**config.mk**
```make
export PLATFORM = asap7
export DESIGN_NAME = fetch_queue_flat
export DESIGN_NICKNAME = d
export VERILOG_FILES = /design/src/rtl/mips_pkg.sv /design/src/rtl/fetch_queue_if.sv /design/src/rtl/fetch_queue_mem.sv /design/src/rtl/fetch_queue.sv /design/src/flat_wrapper.sv
export SDC_FILE = /design/constraint.sdc
export NUM_CORES = 1
export LEC_CHECK = 0
export BUFFER_PORTS_ARGS = -buffer_cell BUFx3_ASAP7_75t_R
export CORE_ASPECT_RATIO = 1.2
export CORE_MARGIN = 1.2
export CORE_UTILIZATION = 55
export CORNER = BC
export DETAILED_ROUTE_END_ITERATION = 8
export GPL_ROUTABILITY_DRIVEN = 0
export PLACE_DENSITY = 0.84
export SETUP_SLACK_MARGIN = 30.0
export SYNTH_ARGS = -nofsm -noshare
export SYNTH_HDL_FRONTEND = slang
export SYNTH_SLANG_ARGS = --single-unit
```
**constraint.sdc**
```tcl
# times in ps, capacitances in fF
create_clock -name CLK -period 460 [get_ports CLK]
set_input_delay 0 -clock CLK [delete_from_list [all_inputs] [get_ports CLK]]
set_output_delay 0 -clock CLK [all_outputs]
set_load 0.5 [all_outputs]
```
**src/rtl/mips_pkg.sv**
```systemverilog
`default_nettype none
// mips_pkg: datapath widths, the NOP encoding and fetch-queue occupancy states
// shared by the fetch stage. rev 1.0
package mips_pkg;
  localparam int ADDR_W  = 32;
  localparam int INSTR_W = 32;
  localparam logic [INSTR_W-1:0] NOP_INSTR = 32'h0000_0000;

  typedef enum logic [1:0] {
    FQ_EMPTY   = 2'd0,
    FQ_PARTIAL = 2'd1,
    FQ_FULL    = 2'd2
  } fq_state_t;
endpackage
`default_nettype wire

```
**src/rtl/fetch_queue_if.sv**
```systemverilog
`default_nettype none
// fetch_queue_if: fetch-side and decode-side handshake bundle of the fetch queue.
// rev 1.0
interface fetch_queue_if #(
  parameter int DEPTH = 2
);
  import mips_pkg::*;
  localparam int CNT_W = $clog2(DEPTH + 1);

  logic [ADDR_W-1:0]  pc_in;
  logic [INSTR_W-1:0] instr_in;
  logic               fetch_valid;
  logic               fetch_ready;
  logic               flush;
  logic               dec_ready;
  logic               dec_valid;
  logic [ADDR_W-1:0]  dec_pc;
  logic [INSTR_W-1:0] dec_instr;
  logic [ADDR_W-1:0]  dec_pc4;
  logic [ADDR_W-1:0]  dec_line;
  logic [CNT_W-1:0]   count;

  modport master (
    output pc_in, instr_in, fetch_valid, flush, dec_ready,
    input  fetch_ready, dec_valid, dec_pc, dec_instr, dec_pc4, dec_line, count
  );

  modport slave (
    input  pc_in, instr_in, fetch_valid, flush, dec_ready,
    output fetch_ready, dec_valid, dec_pc, dec_instr, dec_pc4, dec_line, count
  );
endinterface
`default_nettype wire

```
**src/rtl/fetch_queue_mem.sv**
```systemverilog
`default_nettype none
// fetch_queue_mem: DEPTH-entry register array, one write port and one
// combinational read port, cleared by reset. rev 1.0
module fetch_queue_mem #(
  parameter int DEPTH = 2,
  parameter int WIDTH = 64
) (
  input  logic                     CLK,
  input  logic                     reset,
  input  logic                     we,
  input  logic [$clog2(DEPTH)-1:0] waddr,
  input  logic [WIDTH-1:0]         wdata,
  input  logic [$clog2(DEPTH)-1:0] raddr,
  output logic [WIDTH-1:0]         rdata
);
  logic [WIDTH-1:0] r_mem [DEPTH];

  always_ff @(posedge CLK or posedge reset) begin
    if (reset) begin
      for (int i = 0; i < DEPTH; i++) r_mem[i] <= '0;
    end else if (we) begin
      r_mem[waddr] <= wdata;
    end
  end

  assign rdata = r_mem[raddr];
endmodule
`default_nettype wire

```
**src/rtl/fetch_queue.sv**
```systemverilog
`default_nettype none
// fetch_queue: in-order {PC, instruction} queue between fetch and decode with
// valid/ready handshake and redirect flush. rev 1.0
module fetch_queue
  import mips_pkg::*;
#(
  parameter int DEPTH = 2
) (
  input  logic          CLK,
  input  logic          reset,
  fetch_queue_if.slave  bus
);
  localparam int PTR_W   = $clog2(DEPTH);
  localparam int CNT_W   = $clog2(DEPTH + 1);
  localparam int ENTRY_W = ADDR_W + INSTR_W;

  logic [PTR_W-1:0]   r_wr_ptr;
  logic [PTR_W-1:0]   r_rd_ptr;
  logic [CNT_W-1:0]   r_count;
  fq_state_t          w_state;
  logic               w_fetch_ready;
  logic               w_dec_valid;
  logic               w_push;
  logic               w_pop;
  logic [ENTRY_W-1:0] w_rd_data;

  always_comb begin
    w_state = FQ_PARTIAL;
    if (r_count == '0)                      w_state = FQ_EMPTY;
    else if (r_count == CNT_W'(DEPTH))      w_state = FQ_FULL;
  end

  // fetch_ready depends on registered occupancy only, never on dec_ready
  assign w_fetch_ready = (w_state != FQ_FULL);
  assign w_dec_valid   = (w_state != FQ_EMPTY) & ~bus.flush;
  assign w_push        = bus.fetch_valid & w_fetch_ready & ~bus.flush;
  assign w_pop         = w_dec_valid & bus.dec_ready;

  always_ff @(posedge CLK or posedge reset) begin
    if (reset) begin
      r_wr_ptr <= '0;
      r_rd_ptr <= '0;
      r_count  <= '0;
    end else if (bus.flush) begin
      r_wr_ptr <= '0;
      r_rd_ptr <= '0;
      r_count  <= '0;
    end else begin
      if (w_push) r_wr_ptr <= r_wr_ptr + PTR_W'(1);
      if (w_pop)  r_rd_ptr <= r_rd_ptr + PTR_W'(1);
      case (w_state)
        FQ_EMPTY: begin
          if (w_push) r_count <= CNT_W'(1);
        end
        FQ_PARTIAL: begin
          if (w_push && !w_pop)      r_count <= r_count + CNT_W'(1);
          else if (!w_push && w_pop) r_count <= r_count - CNT_W'(1);
        end
        FQ_FULL: begin
          if (w_pop) r_count <= CNT_W'(DEPTH - 1);
        end
        default: r_count <= '0;
      endcase
    end
  end

  fetch_queue_mem #(
    .DEPTH (DEPTH),
    .WIDTH (ENTRY_W)
  ) u_mem (
    .CLK   (CLK),
    .reset (reset),
    .we    (w_push),
    .waddr (r_wr_ptr),
    .wdata ({bus.pc_in, bus.instr_in}),
    .raddr (r_rd_ptr),
    .rdata (w_rd_data)
  );

  assign bus.fetch_ready = w_fetch_ready;
  assign bus.dec_valid   = w_dec_valid;
  assign bus.dec_pc      = w_rd_data[ENTRY_W-1:INSTR_W];
  assign bus.dec_instr   = w_rd_data[INSTR_W-1:0];
  assign bus.dec_pc4     = w_rd_data[ENTRY_W-1:INSTR_W] + ADDR_W'(4);
  assign bus.dec_line    = (w_rd_data[ENTRY_W-1:INSTR_W] >> 2) + ADDR_W'(2);
  assign bus.count       = r_count;
endmodule
`default_nettype wire

```
**src/flat_wrapper.sv**
```systemverilog
// flat-port wrapper written by rule: the top's interface ports become plain ports
module fetch_queue_flat import mips_pkg::*;
#(
  parameter int DEPTH = 2
)
  (CLK, reset, bus_pc_in, bus_instr_in, bus_fetch_valid, bus_flush, bus_dec_ready, bus_fetch_ready, bus_dec_valid, bus_dec_pc, bus_dec_instr, bus_dec_pc4, bus_dec_line, bus_count);
  fetch_queue_if #(.DEPTH(DEPTH)) bus_i ();
  input  logic CLK;
  input  logic reset;
  input wire logic [$bits(bus_i.pc_in)-1:0] bus_pc_in;
  input wire logic [$bits(bus_i.instr_in)-1:0] bus_instr_in;
  input wire logic [$bits(bus_i.fetch_valid)-1:0] bus_fetch_valid;
  input wire logic [$bits(bus_i.flush)-1:0] bus_flush;
  input wire logic [$bits(bus_i.dec_ready)-1:0] bus_dec_ready;
  output wire logic [$bits(bus_i.fetch_ready)-1:0] bus_fetch_ready;
  output wire logic [$bits(bus_i.dec_valid)-1:0] bus_dec_valid;
  output wire logic [$bits(bus_i.dec_pc)-1:0] bus_dec_pc;
  output wire logic [$bits(bus_i.dec_instr)-1:0] bus_dec_instr;
  output wire logic [$bits(bus_i.dec_pc4)-1:0] bus_dec_pc4;
  output wire logic [$bits(bus_i.dec_line)-1:0] bus_dec_line;
  output wire logic [$bits(bus_i.count)-1:0] bus_count;
  assign bus_i.pc_in = bus_pc_in;
  assign bus_i.instr_in = bus_instr_in;
  assign bus_i.fetch_valid = bus_fetch_valid;
  assign bus_i.flush = bus_flush;
  assign bus_i.dec_ready = bus_dec_ready;
  assign bus_fetch_ready = bus_i.fetch_ready;
  assign bus_dec_valid = bus_i.dec_valid;
  assign bus_dec_pc = bus_i.dec_pc;
  assign bus_dec_instr = bus_i.dec_instr;
  assign bus_dec_pc4 = bus_i.dec_pc4;
  assign bus_dec_line = bus_i.dec_line;
  assign bus_count = bus_i.count;
  fetch_queue #(.DEPTH(DEPTH)) u_core (.CLK(CLK), .reset(reset), .bus(bus_i));
endmodule
```
==> key figures, run 1 <==
Worst setup path
  – Worst Path Required: 460 ps
  – Worst reg2reg startpoint: u_core.bus.count[1]
  – R2R setup slack: around 110 ps
  – Critical path startpoint category: register
  – Crit Path Max Fanout: 93
  – R2R depth: 7
  – CP Capture Type: output port
  – Reg2Reg Capture Point: u_core.u_mem.r_mem[84]
  – Crit Path Class: reg -> out
  – Crit path DAT: between 300 and 400 ps

Clock network
  – H-tree depth: 4
  – # clock sinks: between 100 and 150
  – Clk pin slew, worst setup/hold paths: around 11 ps
  – CTS tree: done
  – Root Driver: BUFx4
  – Post-CTS setup buffers: 0
  – Skew-Pair Late Insertion Delay: ~62 ps
  – Num CTS Buffers: 17
  – Post-CTS Resized: 0
  – Max Buffers Root-to-Sink: 2

Logic synthesis
  – Area of the mapped netlist: ~120 um2
  – Synth area leaders: DFFASRHQNx1 43%, OA21x2 13%, NAND2x1 11%
  – FFs w/ async S/R, synth: 1.00
  – Most frequent cells after synthesis: 152 x OA21x2, 150 x NAND2x1, 132 x DFFASRHQNx1, 76 x AND2x2, 69 x AOI21x1
  – Post-Syn Instances: between 800 and 900
  – Yosys reg bits: around 130
  – Yosys warnings: 1
  – Count leader, synth: OA21x2
  – Synth unique cells: 31
  – Seq/Total Area, Yosys: 0.434
  – Post-synth top area cell: DFFASRHQNx1
  – Area share of the largest cell type after synthesis: 0.434
  – Top FF cell, synth: DFFASRHQNx1
  – Post-Syn Area per Cell: approximately 0.14 um2

Global route
  – First-pass GRT wire length: between 4 and 5 mm
  – Vias in the first global route: about 9000
  – Total congestion overflow: 0
  – Total track usage: 0.120
  – Largest net degree at the start of global routing: 96

STA
  – Final hold slack: 1.24 ps
  – Final setup vio count: 0
  – Clk_skew: approximately 3.7 ps
  – F_max: about 2.7 GHz
  – TNS Setup: 0 ps
  – Final Cycle Share: 0.791
  – RSZ-0062 raised after global routing: no
  – Slew @ Worst Pin: 277 ps
  – Final slew viol count: 0
  – Final hold viol count: 0
  – Relative slew margins: 0.134
  – Post-layout min period: ~360 ps

Final layout
  – Fill cells: roughly 830
  – Nets: about 1600
  – Share of layout cells above drive strength 1: 0.593
  – Multi-input gate area: approximately 60 um2
  – Inserted Diodes: 0
  – Area delta synth->final: 49.3%
  – Register area: approximately 50 um2

Floorplanning
  – Die area: between 200 and 300 um2
  – Initial Util: 0.561
  – Cell Rows: 58
  – Die Ht: ~18 um
  – Core area: slightly above 200 um2
  – Die width: around 16 um
  – Top-Level Pins: ~200

Route
  – M4 Wirelength: 413 um
  – Routed WL: between 3 and 4 mm
  – M2 Wirelength: 1.02 mm
  – Drt first pass iters: 5
  – Drc violations: 0
  – Drt initial violations: approximately 250
  – M3 wire length: between 1.5 and 2 mm
  – DRT antenna net count: 0
  – Wire per inst: a little under 2 um
  – DR vias: about 11000
  – Vias per inst: about 6.5

Power
  – Leak pwr: ~100 nW
  – Max VDD drop: ~0.0047 V
  – Power density cells: ~12000 nW/um2

Run status
  – Outcome: finished, final reports clean

Placement
  – IO Port Bufs: 199
  – Hpwl dp: 1.71 mm

Flow run
  – Max-Cap Viols: 0

Min path
  – Min-delay worst type: in -> async
## final cells by class
cell class,instances,share of cell area
tie,133,0.0338
clock buffer,27,0.0290
clock inverter,5,0.00246
tap,116,0.0197
timing repair buffer,596,0.272
multi-input combinational,584,0.343
sequential,132,0.291
inverter,33,0.00881
## power breakdown
group | leakage, nW | switching [mW] | total (mW) | internal, mW
clock | 4.94 | 0.178 | 0.480 | 0.302
combinational | 79.3 | 0.354 | 0.902 | 0.548
sequential | 16.3 | 0.112 | 0.673 | 0.562
total | 100 | 0.644 | 2.06 | 1.41
## metal layers
metal	global-route usage	part of all wire	vias up
M7	0	0	-
M3	0.242	0.51	879
M5	0.0357	0.032	0
M4	0.0424	0.13	113
M1	-	-	3921
M6	0	0	0
M2	0.269	0.32	5599
## cell families after synthesis
family	synth area share
buffers and inverters	0.0531
XOR/XNOR	0.0353
flip-flops	0.434
AND/OR/NAND/NOR	0.247
AO/OA/AOI/OAI	0.230
other	0.000759
## cells in the final DEF, fill, tap and decap left out, drive strengths merged, types with 2 or more instances in the layout
cell type / synthesis / routed
AND2: 78 / 78
AND3: 19 / 19
AND4: 9 / 9
AND5: 6 / 6
AO21: 14 / 14
AO32: 6 / 6
AO33: 2 / 2
AOI21: 69 / 69
BUF: 60 / 623
DFFASRHQN: 132 / 132
INV: 33 / 38
NAND2: 150 / 150
NAND3: 3 / 3
NOR2: 26 / 26
OA21: 152 / 152
OAI21: 5 / 5
OR2: 6 / 6
OR3: 12 / 12
TIEHI: 1 / 132
XNOR2: 8 / 8
XOR2: 17 / 17
## worst max-delay path by stage
stage	slack, ps	to	cells after the start	start
after floorplan	214	u_core.bus.count[0]	1	reset
after global placement	171	bus_dec_pc4[27]	8	u_core.r_rd_ptr
after detailed placement	169	bus_dec_pc4[27]	8	u_core.r_rd_ptr
after CTS	104	bus_dec_pc4[27]	8	u_core.r_rd_ptr
after global routing	91	bus_dec_pc4[31]	9	u_core.r_rd_ptr
final	96	bus_dec_pc4[31]	9	u_core.r_rd_ptr
## worst max-delay path, stage by stage (launching register included)
cell and delay (ps):
DFFASRHQNx1 52, BUFx6f 35, AND2x2 36, AO21x1 24
INVx1 17, AND5x1 31, AND2x2 18, AND3x1 19
XNOR2x2 25, BUFx3 12
## metrics by stage
stage	setup WS [ps]	util	area, um2	power, mW	cells
2_1_floorplan	214	-	121	1.22	942
3_3_place_gp	171	0.671	138	1.44	1202
3_5_place_dp	169	0.673	138	1.44	1203
4_1_cts	104	0.787	162	1.99	1484
5_1_grt	90.9	0.838	172	2.11	1626
6_report	96.3	0.838	172	2.06	1626
## state kept, by name, summed over array words and instances, names as in the netlist
register and count:
u_core.bus.count 2, u_core.r_rd_ptr 1, u_core.r_wr_ptr 1, u_core.u_mem.r_mem 128
## what timing repair did
action,CTS,global route
hold endpoints to repair,182,100
endpoints found under the setup margin,0,0
hold buffers,249,142
Power figures use the tool's default switching activity.
==> run 2: changes to the inputs <==
- CORE_UTILIZATION: 55 -> 50
- PLACE_DENSITY: 0.84 -> 0.8
- clock period: 460 -> 320 ps (I/O delays scaled with it)
==> run 2 against run 1 <==
Sequential cell count stayed put. Core utilization is 4.4 points lower. Largest cell class unchanged. Die area rose by 8.5%. Design area grew 4.6%. Clock-buffer cell count shrank 7.
==> key figures, run 2 (synthesis gave the netlist of run 1 again) <==
Placement
  – Hpwl dp: 1.83 mm (+6.8%)
  – DP Area: 139 um2 (+0.82%)
  – IO Port Bufs: 199 (unchanged)

Clock network
  – CTS tree: done
  – Max Buffers Root-to-Sink: 2 (unchanged)
  – Clk pin slew, worst setup/hold paths: 12 ps (about the same)
  – # clock sinks: 132 (unchanged)
  – Num CTS Buffers: 17 (unchanged)
  – Root Driver: BUFx4
  – H-tree depth: 4 (unchanged)
  – Skew-Pair Late Insertion Delay: 61 ps (about the same)

STA
  – Final setup vio count: 0 (unchanged)
  – F_max: approximately 3.4 GHz
  – TNS Setup: 0 ps (unchanged)
  – Final slew viol count: 0 (unchanged)
  – Final Cycle Share: 0.920
  – Clk_skew: 3.96 ps (+0.306 ps)
  – Relative slew margins: 0.603 (+0.469)
  – RSZ-0062 raised after global routing: yes
  – Post-layout min period: about 290 ps
  – Final hold viol count: 0 (unchanged)
  – Slew @ Worst Pin: 127 ps (-150 ps)

Power
  – Overall Power: 2.99 mW (+45%)
  – Comb power frac: 0.465 (+0.026)
  – Sw frac: 0.327 (+0.0143)
  – Sequential power share: 0.324 (-0.004)
  – Switching power: 0.979 mW (+52%)
  – Clk pwr share: 0.212 (-0.021)
  – Int Pwr: 2.01 mW (+42%)
  – Max VDD drop: 0.00593 V (+25%)
  – Power density cells: 16600 nW/um2 (+39%)
  – Leak pwr: 109 nW (+8.9%)

Route
  – Drc violations: 0 (unchanged)
  – M2 Wirelength: 1.06 mm (+3.8%)
  – Top Layer Used: M5
  – M3 wire length: 1.68 mm (+4.7%)
  – M4 Wirelength: 382 um (-7.5%)
  – Vias per inst: 6.39 (-1.1%)
  – Drt first pass iters: 4 (-1)
  – DRT antenna net count: 0 (unchanged)
  – Routed WL: 3.21 mm (+2.4%)
  – DR vias: 10800 (+3.2%)
  – Wire per inst: 1.89 um (-1.9%)
  – Drt initial violations: 251 (unchanged)

Floorplanning
  – Die Ht: 19.0 um (+4.2%)
  – Cell Rows: 61 (+5.2%)
  – Die area: 309 um2 (+8.5%)
  – Die width: 16.3 um (+4.1%)
  – Top-Level Pins: 201 (unchanged)
  – Core area: 227 um2 (+10%)
  – Initial Util: 0.508 (-0.0527)

Final layout
  – Inserted Diodes: 0 (unchanged)
  – Nets: 1631 (+4.2%)
  – Post-route cell area: 180 um2 (+4.6%)
  – Share of layout cells above drive strength 1: 0.619 (+0.0257)
  – Most common cell after layout, fill and taps aside: BUFx2
  – Largest reg by FF count: u_core.u_mem.r_mem
  – Commonest non-fill, non-tap cells in the layout: 392 x BUFx2, 251 x BUFx3, 152 x OA21x2
  – Multi-input gate area: 60.3 um2 (+2.0%)
  – Max reg flops: 128 (unchanged)
  – Fill cells: 901 (+8.8%)
  – Area delta synth->final: 56.1%
  – Register area: 50.0 um2 (unchanged)

Min path
  – Worst Hold End: u_core.u_mem.r_mem[52]
  – Min-delay worst type: in -> reg
  – Hold Path Depth: 6
  – Hold Startpoint: bus_pc_in[20]

Worst setup path
  – R2R setup slack: 39 ps (-75 ps)
  – Critical path startpoint category: register
  – Worst reg2reg startpoint: u_core.bus.count[1]
  – R2R depth: 7 (unchanged)
  – Reg2Reg Capture Point: u_core.u_mem.r_mem[67]
  – Crit Path Class: reg -> out
  – Worst Path Required: 320 ps (-140 ps)
  – Crit Path Max Fanout: 8 (-91%)
  – CP Capture Type: output port
  – Crit path DAT: 295 ps (-69 ps)

Global route
  – Largest net degree at the start of global routing: 66 (-31%)
  – Vias in the first global route: 9420 (+4.3%)
  – First-pass GRT wire length: 4.70 mm (+3.8%)
  – Total track usage: 0.116 (-0.00434)
  – Total congestion overflow: 0 (unchanged)

Run status
  – Outcome: finished, final reports clean

Flow run
  – Max-Cap Viols: 0 (unchanged)
## run 2: cell types whose count changed in the layout (fill, tap and decap cells not counted), sizes merged
cell,delta
CKINVDC,+1
INV,+7
BUF,+57
## run 2: worst max-delay path, cell delays in order (launching register included)
cell,delay (ps)
DFFASRHQNx1,43
BUFx6f,20
BUFx12f,15
NOR2x2,9
AO33x2,26
AND5x2,37
AND3x4,28
AND3x4,22
XOR2x1,15
BUFx3,14
## run 2: per-stage QoR
stage	hold slack, ps	setup WS [ps]	cells	utilization
2_1_floorplan	4.88	74.1	942	-
4_1_cts	-49.0	28.4	1544	0.739
3_5_place_dp	12.2	46.6	1220	0.614
3_3_place_gp	12.2	48.6	1220	0.614
6_report	2.30	25.5	1697	0.794
5_1_grt	0.451	18.6	1697	0.794
## run 2: what timing repair did
| action | in CTS | in global routing |
|---|---|---|
| resized for setup | 31 | 16 |
| setup endpoints to repair | 38 | 28 |
| endpoints found under the hold margin | 195 | 119 |
| hold buffers | 258 | 132 |
| cloned | 6 | 0 |
| pin swaps | 14 | 10 |
| setup buffers | 28 | 21 |
## run 2: layer usage
metal / track usage / vias up
M1: - / 4053
M2: 0.257 / 5799
M3: 0.243 / 878
M4: 0.0344 / 116
M5: 0.0298 / 0
M6: 0 / 0
M7: 0 / -
## run 2: power groups by stage
stage | Clock (mW) | Combinational (mW) | Sequential, mW
6_report | 0.632 | 1.39 | 0.968
5_1_grt | 0.653 | 1.45 | 0.976
4_1_cts | 0.637 | 1.27 | 0.963
3_5_place_dp | 0 | 1.11 | 0.974
3_3_place_gp | 0 | 1.10 | 0.972
2_1_floorplan | 0 | 0.783 | 0.964
## run 2: final cells by class
cell class,count,area share
clock inverter,12,0.00745
clock buffer,20,0.0208
sequential,132,0.278
tap,122,0.0198
timing repair buffer,660,0.297
multi-input combinational,584,0.335
tie,133,0.0323
timing repair inverter,1,0.000486
inverter,33,0.00883
## run 2: how the worst max path moves through the flow
| stage | start | end | slack, ps | cells past startpoint |
|---|---|---|---|---|
| finish | u_core.r_rd_ptr | bus_dec_pc4[27] | 25 | 9 |
| detailed placement | u_core.r_rd_ptr | bus_dec_pc4[27] | 47 | 8 |
| CTS | u_core.r_rd_ptr | bus_dec_pc4[27] | 28 | 9 |
| global placement | u_core.r_rd_ptr | bus_dec_pc4[27] | 49 | 8 |
| floorplan | reset | u_core.bus.count[0] | 74 | 1 |
| global route | u_core.r_rd_ptr | bus_dec_pc4[27] | 19 | 9 |
